==> src/rtl/jk_excitation_driver.sv <==
// Producer side of a JK flip-flop bank: drives J/K excitation for a target
// word, strobes the bank, waits a settle interval and checks the result.
module jk_excitation_driver #(
    parameter int WIDTH       = 4,
    parameter int SETTLE      = 1,
    parameter int TOGGLE_MODE = 0
) (
    input  logic             input_clock,
    input  logic             input_reset,
    input  logic             input_target_valid,
    output logic             output_target_ready,
    input  logic [WIDTH-1:0] input_target_data,
    input  logic [WIDTH-1:0] input_q,
    output logic [WIDTH-1:0] output_j,
    output logic [WIDTH-1:0] output_k,
    output logic             output_ff_enable,
    output logic             output_done,
    output logic             output_mismatch,
    output logic [WIDTH-1:0] output_mismatch_mask,
    output logic [7:0]       output_error_count
);

    typedef enum logic [1:0] {
        S_IDLE,
        S_DRIVE,
        S_WAIT,
        S_CHECK
    } state_t;

    state_t           state_q, state_d;
    logic [3:0]       cnt_q, cnt_d;
    logic [WIDTH-1:0] t_q, t_d;
    logic [WIDTH-1:0] j_q, j_d;
    logic [WIDTH-1:0] k_q, k_d;
    logic             en_q, en_d;
    logic             done_q, done_d;
    logic             mis_q, mis_d;
    logic [WIDTH-1:0] mask_q, mask_d;
    logic [7:0]       err_q, err_d;
    logic [WIDTH-1:0] diff;
    logic [WIDTH-1:0] chk;

    always_ff @(posedge input_clock or posedge input_reset) begin
        if (input_reset) begin
            state_q <= S_IDLE;
            cnt_q   <= '0;
            t_q     <= '0;
            j_q     <= '0;
            k_q     <= '0;
            en_q    <= 1'b0;
            done_q  <= 1'b0;
            mis_q   <= 1'b0;
            mask_q  <= '0;
            err_q   <= '0;
        end else begin
            state_q <= state_d;
            cnt_q   <= cnt_d;
            t_q     <= t_d;
            j_q     <= j_d;
            k_q     <= k_d;
            en_q    <= en_d;
            done_q  <= done_d;
            mis_q   <= mis_d;
            mask_q  <= mask_d;
            err_q   <= err_d;
        end
    end

    // Excitation is computed at the accept edge so J/K/enable are
    // registered and present for exactly the DRIVE cycle.
    always_comb begin
        state_d = state_q;
        cnt_d   = cnt_q;
        t_d     = t_q;
        j_d     = '0;
        k_d     = '0;
        en_d    = 1'b0;
        done_d  = 1'b0;
        mis_d   = 1'b0;
        mask_d  = mask_q;
        err_d   = err_q;
        diff    = input_target_data ^ input_q;
        chk     = input_q ^ t_q;
        unique case (state_q)
            S_IDLE: begin
                if (input_target_valid) begin
                    t_d  = input_target_data;
                    en_d = 1'b1;
                    if (TOGGLE_MODE != 0) begin
                        j_d = diff;
                        k_d = diff;
                    end else begin
                        j_d = diff & input_target_data;
                        k_d = diff & ~input_target_data;
                    end
                    state_d = S_DRIVE;
                end
            end
            S_DRIVE: begin
                cnt_d   = 4'(SETTLE - 1);
                state_d = S_WAIT;
            end
            S_WAIT: begin
                if (cnt_q == 4'd0) begin
                    state_d = S_CHECK;
                end else begin
                    cnt_d = cnt_q - 4'd1;
                end
            end
            S_CHECK: begin
                done_d = 1'b1;
                mask_d = chk;
                if (|chk) begin
                    mis_d = 1'b1;
                    if (err_q != 8'hFF) begin
                        err_d = err_q + 8'd1;
                    end
                end
                state_d = S_IDLE;
            end
            default: state_d = S_IDLE;
        endcase
    end

    assign output_target_ready  = (state_q == S_IDLE);
    assign output_j             = j_q;
    assign output_k             = k_q;
    assign output_ff_enable     = en_q;
    assign output_done          = done_q;
    assign output_mismatch      = mis_q;
    assign output_mismatch_mask = mask_q;
    assign output_error_count   = err_q;

endmodule

==> config.mk <==
export PLATFORM = asap7
export DESIGN_NAME = jk_excitation_driver
export DESIGN_NICKNAME = d
export VERILOG_FILES = /design/src/rtl/jk_excitation_driver.sv
export SDC_FILE = /design/constraint.sdc
export NUM_CORES = 1
export LEC_CHECK = 0
export ABC_AREA = 0
export BUFFER_PORTS_ARGS = -buffer_cell BUFx2_ASAP7_75t_R
export CAP_MARGIN = 10
export CELL_PAD_IN_SITES_DETAIL_PLACEMENT = 0
export CELL_PAD_IN_SITES_GLOBAL_PLACEMENT = 2
export CORE_ASPECT_RATIO = 1.5
export CORE_MARGIN = 1
export CORE_UTILIZATION = 33
export CORNER = BC
export DETAILED_ROUTE_END_ITERATION = 7
export PLACE_DENSITY_LB_ADDON = 0.1
export SLEW_MARGIN = 20
export SYNTH_ARGS = -nofsm -noshare
export SYNTH_HDL_FRONTEND = slang
export SYNTH_SLANG_ARGS = --single-unit
==> constraint.sdc <==
# times in ps, capacitances in fF
create_clock -name input_clock -period 170 [get_ports input_clock]
set_clock_uncertainty 5 [all_clocks]
set_input_delay 8.5 -clock input_clock [delete_from_list [all_inputs] [get_ports input_clock]]
set_output_delay 8.5 -clock input_clock [all_outputs]
set_load 2 [all_outputs]
==> out/metrics.cfg, run 1 <==
[setup_path]
cp.required_ps = 189
slowest_stage = DFFASRHQNx1
crit_type = flop to flop
arrival_ps = 187
cp-start-kind = flop
critPathMaxStageDelay_ps = 47
path_cells = XNOR2x2, OR4x1, BUFx6f, NAND2x2, OA22x2
endpoint_kind = flop
crit_fanout = 5

[final_layout]
multiInputGateArea_um2 = 8.46
area_growth_pct = 44.7
num_antenna_cells = 0
fillers = 375
num-nets-final = 283
register_area_um2 = 12.5
final_area_um2 = 33.5
layout-drive-gt1-share_pct = 43.6

[logic_synthesis]
synth_largest_area_cell = DFFASRHQNx1
synthTopCellsByCount = INVx1, DFFASRHQNx1, AND3x1
yosysTopAreaCellShare_pct = 54.1
synth-seq-cells = 33
yosysMostFrequentCell = INVx1
netlist-cell-type-count = 32
synth_area_leaders = DFFASRHQNx1, INVx1, AND3x1
ys_seq_area_share_pct = 54.1
synthCells = 156
netlist_area_um2 = 23.1
syn_area_per_cell_um2 = 0.148
ys_warn_count = 1
async_reset_ff_share_pct = 100
ys.flop_type = DFFASRHQNx1

[power]
p_per_area_mw_per_mm2 = 38500
worst_ir_drop_vdd_mv = 6.45
cellLeakagePower_nw = 16.8
total_power_mw = 1.29

[route]
drt-total-wl_um = 432
drt-initial-drc-count = 21
viasPerCell = 4.80
wl_per_cell_um = 1.24
wl_m4_um = 35
num_vias = 1667
wl_m3_um = 234
first_pass_iters = 2
postRouteAntennaNets = 0
drc = 0
wl_m2_um = 144

[timing]
timing.hold.ws_ps = -0.500
grt_setup_unrepaired = true
period_minus_slack_ps = 168
maxSlewViolCount = 0
hold_viol_final = 3
clock.fmax_ghz = 5.94
slew_headroom_pct = 76.3
worst_slew_pin_slew_ps = 75.9
setup_viol = 0
timing.final.crit_share_pct = 99.0

[cts]
clock-sinks = 33
root_buffer = BUFx2
clock_path_buffers = 2
cts_tree = done
clk_latency_ps = 37
cts_inserted_buffers = 5
clkTransAtPathRegs_ps = 23
cts_max_level = 2

[placement]
gp_congestion = 0.556
hpwlAfterDp_um = 329
placement.io_buffers = 34
placed_area_um2 = 30.6

[global_route]
overflow = 0
grtUsageTotal_pct = 5.36
grt_pass1_vias = 1741
grt_pass1_wl_um = 741
grt_max_degree = 34

[floorplan]
dieHeight_um = 12.3
core_um2 = 68.0
rows = 37
chipWidth_um = 8.84
ioPinCount = 35
initial_core_util_pct = 34.0
die_area_um2 = 108

[worst_hold_path]
hold_path_class = input port to async pin

[status]
violations = hold timing
status = finished with violations

[flow_run]
drv_cap = 0

[state kept, by name, summed over array words and instances, names as in the netlist]
| name | cells |
|---|---|
| output_j | 4 |
| state_q | 2 |
| output_k | 4 |
| output_done | 1 |
| output_error_count | 8 |
| output_mismatch_mask | 4 |
| cnt_q | 4 |
| output_mismatch | 1 |
| t_q | 4 |
| output_ff_enable | 1 |
[worst paths after layout]
check,start,to,slack (ps),cells past startpoint
min in group input_clock,input_target_data[1],output_k[1]$_DFF_PP0_,0.9,5
max reg2reg,t_q[2]$_DFFE_PP0P_,output_error_count[5]$_DFFE_PP0P_,2,5
max in group asynchronous,input_reset,output_error_count[3]$_DFFE_PP0P_,140,4
max,t_q[2]$_DFFE_PP0P_,output_error_count[5]$_DFFE_PP0P_,2,5
min,input_reset,cnt_q[0]$_DFFE_PP0P_,-0.5,4
min reg2reg,output_error_count[4]$_DFFE_PP0P_,output_error_count[4]$_DFFE_PP0P_,40,1
[worst max-delay path: cells and delay by family, from the launching register on]
kind / cells / cell delay, ps
buffers and inverters: 1 / 17
AND/OR/NAND/NOR: 2 / 40
XOR/XNOR: 1 / 28
AO/OA/AOI/OAI: 1 / 17
flip-flops: 1 / 47
[final cells by class]
class,count,area share [%]
sequential,33,37.4
tap,74,6.44
multi-input combinational,77,25.3
timing repair buffer,82,19.2
clock inverter,1,0.218
tie,33,4.31
inverter,40,5.35
clock buffer,7,1.83
[report_power, final]
part / switching [mW] / internal [mW]
clock network: 0.0992 / 0.0765
logic: 0.311 / 0.375
registers: 0.0536 / 0.375
total: 0.464 / 0.827
[cell families after synthesis]
logic type | Yosys count | share of synthesized area, %
buffers and inverters | 45 | 10.2
AO/OA/AOI/OAI | 21 | 9.58
XOR/XNOR | 10 | 7.25
flip-flops | 33 | 54.1
AND/OR/NAND/NOR | 46 | 18.7
other | 1 | 0.189
[routing by layer]
layer,global-route usage (%),part of all wire (%)
M3,12.1,54
M7,0,0
M6,0,0
M2,9.60,33
M4,2.19,8.1
M5,2.11,4.2
[placed cells by master, fill, tap and decap left out, drive strengths merged, types with 5 or more instances in the layout]
cell type | synthesis | routed
AND2 | 8 | 8
AND3 | 12 | 12
AND4 | 5 | 5
AO21 | 8 | 8
BUF | 5 | 89
DFFASRHQN | 33 | 33
INV | 40 | 41
NAND2 | 8 | 8
NOR2 | 5 | 5
TIEHI | 1 | 33
XNOR2 | 9 | 9
[per-stage QoR]
stage	hold slack [ps]	setup slack (ps)	std cells	util [%]	TNS [ps]
finish	-0.500	1.75	347	49.3	0
floorplan	2.29	-7.28	188	-	-33.3
detailed placement	17.4	3.70	310	45.0	0
global route	0.0275	-2.19	347	49.3	-7.79
global placement	17.0	4.72	310	45.0	0
CTS	0.221	1.08	345	49.0	0
[what timing repair did]
action / 4_1_cts / 5_1_grt
cloned: 1 / 0
endpoints found under the hold margin: 47 / 0
gates resized for setup: 0 / 1
setup buffers: 2 / 2
hold buffers: 24 / 0
setup endpoints to repair: 1 / 9
pin swaps: 5 / 5
Power figures use the tool's default switching activity.
==> run 2, diff against run 1 <==
Settings changed: RECOVER_POWER set to 25.
==> run 2 against run 1 <==
Net effect:
- the run now ends clean
- sequential share of layout area about the same
- cell count did not move
- total power about the same
- fmax is the same
- critical path type unchanged
- largest cell class unchanged
- highest routed layer unchanged
==> out/metrics.cfg, run 2 (synthesized netlist as in run 1, its figures left out) <==
[status]
status = finished clean

[global_route]
use_m2_pct = 9.60  ; unchanged
grt_use_m3_pct = 12.1  ; unchanged
use_m4_pct = 2.19  ; unchanged
overflow = 0  ; unchanged
grtUsageTotal_pct = 5.36  ; unchanged
grt_pass1_vias = 1741  ; unchanged
busiest_layer = M3
grt_pass1_wl_um = 741  ; unchanged
grt_max_degree = 34  ; unchanged

[setup_path]
cp.required_ps = 189  ; about the same
crit_type = flop to flop
crit_fanout = 5  ; unchanged
cp-start-kind = flop
endpoint_kind = flop
arrival_ps = 187  ; about the same

[timing]
setup_viol = 0  ; unchanged
grt_setup_unrepaired = true
hold_viol_final = 0  ; -3
timing.final.ws_setup_ps = 1.75  ; unchanged
slew_headroom_pct = 66.4  ; -9.9 points
maxSlewViolCount = 0  ; unchanged
clock.fmax_ghz = 5.94  ; unchanged
timing.final.crit_share_pct = 99.0  ; unchanged
worst_slew_pin_slew_ps = 107  ; +31.6 ps
period_minus_slack_ps = 168  ; unchanged

[cts]
clk_latency_ps = 37  ; about the same
cts_tree = done
clock-sinks = 33  ; unchanged
clock_path_buffers = 2  ; unchanged
clkTransAtPathRegs_ps = 23  ; about the same
root_buffer = BUFx2
cts_max_level = 2  ; unchanged
cts_inserted_buffers = 5  ; unchanged

[final_layout]
final_area_um2 = 33.5  ; about the same
fillers = 376  ; +0.27%
area_growth_pct = 44.7  ; about the same
layout_common_cells = BUFx2, INVx1, DFFASRHQNx1, TIEHIx1, BUFx3
largest_reg_flops = 8  ; unchanged
final_common_cell = BUFx2
num_antenna_cells = 0  ; unchanged
layout-drive-gt1-share_pct = 43.6  ; unchanged
num-nets-final = 283  ; unchanged

[floorplan]
core_um2 = 68.0  ; unchanged
ioPinCount = 35  ; unchanged
dieHeight_um = 12.3  ; unchanged
rows = 37  ; unchanged
die_area_um2 = 108  ; unchanged
initial_core_util_pct = 34.0  ; unchanged
chipWidth_um = 8.84  ; unchanged

[worst_hold_path]
hold_path_class = input port to flop

[placement]
placement.io_buffers = 34  ; unchanged
place_ws_ps = 3.70  ; unchanged
placed_area_um2 = 30.6  ; unchanged
gp_congestion = 0.556  ; unchanged
hpwlAfterDp_um = 329  ; unchanged

[route]
first_pass_iters = 2  ; unchanged
wl_per_cell_um = 1.25  ; +0.23%
postRouteAntennaNets = 0  ; unchanged
drt-total-wl_um = 433  ; +0.23%
viasPerCell = 4.80  ; unchanged
drc = 0  ; unchanged
num_vias = 1667  ; unchanged
drt-initial-drc-count = 21  ; unchanged

[power]
total_power_mw = 1.29  ; about the same
cellLeakagePower_nw = 16.8  ; -0.13%
p_per_area_mw_per_mm2 = 38600  ; about the same
worst_ir_drop_vdd_mv = 6.45  ; about the same

[flow_run]
drv_cap = 0  ; unchanged

[run 2: cell types whose count changed in the layout (fill, tap and decap cells not counted)]
cell   change
BUFx2      +1
BUFx3      -1
[run 2: worst paths after layout]
check                                                       start                                 to  slack (ps)  cells after the start
worst max-delay path                           t_q[2]$_DFFE_PP0P_  output_error_count[5]$_DFFE_PP0P_           2                      5
worst min-delay path                         input_target_data[1]              output_k[1]$_DFF_PP0_         0.9                      5
worst max register to register                 t_q[2]$_DFFE_PP0P_  output_error_count[5]$_DFFE_PP0P_           2                      5
worst min register to register  output_error_count[4]$_DFFE_PP0P_  output_error_count[4]$_DFFE_PP0P_          40                      1
max in group asynchronous                             input_reset  output_error_count[3]$_DFFE_PP0P_         127                      4
min in group asynchronous                             input_reset               cnt_q[0]$_DFFE_PP0P_           9                      4
[run 2: per-stage QoR]
| step | hold slack, ps | setup TNS [ps] | utilization [%] | instances |
|---|---|---|---|---|
| after floorplan | 2.29 | -33.3 | - | 188 |
| after global placement | 17.0 | 0 | 45.0 | 310 |
| after detailed placement | 17.4 | 0 | 45.0 | 310 |
| after CTS | 0.221 | 0 | 49.0 | 345 |
| after global routing | 0.187 | -7.79 | 49.2 | 347 |
| final | 0.899 | 0 | 49.2 | 347 |
[run 2: per-layer routing]
layer / routed length (um) / share of wire [%]
M3: 234 / 54
M7: 0 / 0
M6: 0 / 0
M4: 35 / 8.1
M2: 144 / 33
M5: 18 / 4.2
[run 2: layout make-up]
class | count | area (um^2) | share of cell area (%)
clock buffers | 7 | 0.612 | 1.83
clock inverters | 1 | 0.0729 | 0.218
inverters | 40 | 1.79 | 5.36
multi-input cells | 77 | 8.46 | 25.3
flip-flops and latches | 33 | 12.5 | 37.4
well taps | 74 | 2.16 | 6.45
tie cells | 33 | 1.44 | 4.31
repair buffers | 82 | 6.43 | 19.2
[run 2: where the power goes]
part / internal, mW / total [mW] / switching, mW
registers: 0.375 / 0.429 / 0.0536
logic: 0.375 / 0.686 / 0.311
clock network: 0.0765 / 0.176 / 0.0992
total: 0.827 / 1.29 / 0.464
[run 2: worst max-delay path, cell delays in order (launching register included)]
cell,delay [ps]
DFFASRHQNx1,47
XNOR2x2,28
OR4x1,32
BUFx6f,17
NAND2x2,8
OA22x2,17
[run 2: repair_timing]
action | CTS | global route
endpoints found under the setup margin | 1 | 9
endpoints found under the hold margin | 47 | 0
hold buffers | 24 | 0
pin swaps | 5 | 5
gates resized for setup | 0 | 1
setup buffers | 2 | 2
gates cloned | 1 | 0
==> run 3, diff against run 2 <==
Settings changed: PLACE_DENSITY_LB_ADDON 0.1 to 0.2.
==> run 3 against run 2 <==
Net effect:
- wire length is 1.2% lower
- flip-flop and latch count stayed put
- critical path depth stayed put
- first-iteration DRC count is 67% higher
- via count is 1.2% higher
- utilization is 0.13 points lower
- hold slack worse by 0.13 ps
- combinational power is 5.0% lower
- total power is 1.6% higher
- die area stayed put
- cell count is 0.86% lower
- global-route usage hardly changed
- largest cell class unchanged
- largest power group unchanged
==> out/metrics.cfg, run 3 (synthesized netlist as in run 1, its figures left out) <==
[global_route]
grt_pass1_wl_um = 737  ; -0.54%
grt_max_degree = 34  ; unchanged
overflow = 0  ; unchanged
grtUsageTotal_pct = 5.34  ; -0.023 points
grt_pass1_vias = 1736  ; -0.29%

[worst_hold_path]
min_from = input_target_data[0]
hold_path_class = input port to flop

[floorplan]
dieHeight_um = 12.3  ; unchanged
rows = 37  ; unchanged
ioPinCount = 35  ; unchanged
die_area_um2 = 108  ; unchanged
initial_core_util_pct = 34.0  ; unchanged
core_um2 = 68.0  ; unchanged
chipWidth_um = 8.84  ; unchanged

[setup_path]
crit_end = output_error_count[2]$_DFFE_PP0P_
reg2reg_depth = 5  ; unchanged
arrival_ps = 187  ; about the same
critical-path-top-delay-family = flip-flops
slowest_stage = DFFASRHQNx1
cp.required_ps = 189  ; about the same
crit_start = t_q[2]$_DFFE_PP0P_
crit_type = flop to flop
cp-start-kind = flop
r2r_start = t_q[2]$_DFFE_PP0P_
r2r-end = output_error_count[2]$_DFFE_PP0P_
crit_fanout = 4  ; -1
endpoint_kind = flop
ff2ff_setup_slack_ps = 2  ; about the same
critPathMaxStageDelay_ps = 47  ; about the same
path_cells = XNOR2x2, OR4x1, BUFx3, AND4x2, XNOR2x1
cp_num_cells = 5  ; unchanged
critical_path_buf_inv_count = 1  ; unchanged

[timing]
timing.final.ws_setup_ps = 2.33  ; +0.583 ps
hold_viol_final = 0  ; unchanged
period_minus_slack_ps = 168  ; -0.583 ps
timing.final.crit_share_pct = 98.6  ; -0.34 points
worst_slew_pin_slew_ps = 109  ; +1.15 ps
grt_setup_unrepaired = true
slew_headroom_pct = 66.1  ; -0.36 points
clock.fmax_ghz = 5.96  ; +0.35%
setup_viol = 0  ; unchanged
maxSlewViolCount = 0  ; unchanged

[route]
drt-initial-drc-count = 35  ; +67%
first_pass_iters = 2  ; unchanged
num_vias = 1687  ; +1.2%
drc = 0  ; unchanged
wl_per_cell_um = 1.24  ; -0.29%
postRouteAntennaNets = 0  ; unchanged
viasPerCell = 4.90  ; +2.1%
drt-total-wl_um = 428  ; -1.2%

[final_layout]
layout-drive-gt1-share_pct = 43.0  ; -0.63 points
final_area_um2 = 33.4  ; -0.26%
num-nets-final = 280  ; -1.1%
largest_reg_flops = 8  ; unchanged
layout_common_cells = BUFx2, INVx1, DFFASRHQNx1, TIEHIx1, BUFx3
num_antenna_cells = 0  ; unchanged
final_common_cell = BUFx2
area_growth_pct = 44.3

[power]
cellLeakagePower_nw = 16.7  ; -0.42%
worst_ir_drop_vdd_mv = 6.82  ; +5.7%
p_per_area_mw_per_mm2 = 39300  ; +1.8%

[placement]
placed_area_um2 = 30.3  ; -1.0%
gp_congestion = 0.542  ; -2.5%
place_ws_ps = 3.27  ; -0.429 ps
placement.io_buffers = 34  ; unchanged
hpwlAfterDp_um = 327  ; -0.61%

[cts]
clkTransAtPathRegs_ps = 23  ; about the same
cts_inserted_buffers = 5  ; unchanged
cts_tree = done
cts_max_level = 2  ; unchanged
root_buffer = BUFx2
clk_latency_ps = 37  ; about the same
clock_path_buffers = 2  ; unchanged
clock-sinks = 33  ; unchanged

[status]
status = finished clean

[flow_run]
drv_cap = 0  ; unchanged

-- run 3: layer usage --
metal	GRT usage [%]	vias to the layer above	wire, um
M7	0	-	0
M6	0	0	0
M5	2.19	0	18
M4	2.42	21	30
M3	12.0	64	236
M2	9.35	932	143
M1	-	670	-
-- run 3: cell type report --
class                      count  area, um^2
clock buffer                   8       0.948
fill                         377        34.6
inverter                      40        1.79
multi-input combinational     77        8.46
sequential                    33        12.5
tap                           74        2.16
tie                           33        1.44
timing repair buffer          79        6.08
-- run 3: stage by stage --
stage                     cells  hold slack, ps  total power, mW  utilization, %  setup TNS [ps]
after global routing        344           0.128             1.36            49.1           -7.81
after detailed placement    307            17.4             1.06            44.6               0
after CTS                   343           0.301             1.32            49.0               0
final                       344           0.770             1.31            49.1               0
after floorplan             188            2.29            0.908               -           -33.3
after global placement      307            17.2             1.06            44.6               0
-- run 3: timing repair --
item,CTS,global route
resized for setup,0,1
setup endpoints to repair,1,6
gates cloned,1,0
hold buffers,25,1
setup buffers,2,0
hold endpoints to repair,47,5
pin swaps,3,6
-- run 3: power by group --
part	switching (mW)	internal (mW)
registers	0.0539	0.375
clock network	0.0983	0.132
logic	0.305	0.347
total	0.457	0.854
-- run 3: worst min-delay path by stage --
stage / to / cells after the start
global route: output_k[0]$_DFF_PP0_ / 5
detailed placement: output_j[2]$_DFF_PP0_ / 2
floorplan: output_j[0]$_DFF_PP0_ / 1
global placement: output_j[2]$_DFF_PP0_ / 2
CTS: state_q[0]$_DFFE_PP0P_ / 4
finish: output_k[0]$_DFF_PP0_ / 5
-- run 3: worst reg2reg max path: cells and delay by family (launching register included) --
| family | cells | stage delay (ps) |
|---|---|---|
| buffers and inverters | 1 | 17 |
| DFF | 1 | 47 |
| xor gates and xnor gates | 2 | 42 |
| and+or+nand+nor | 2 | 44 |
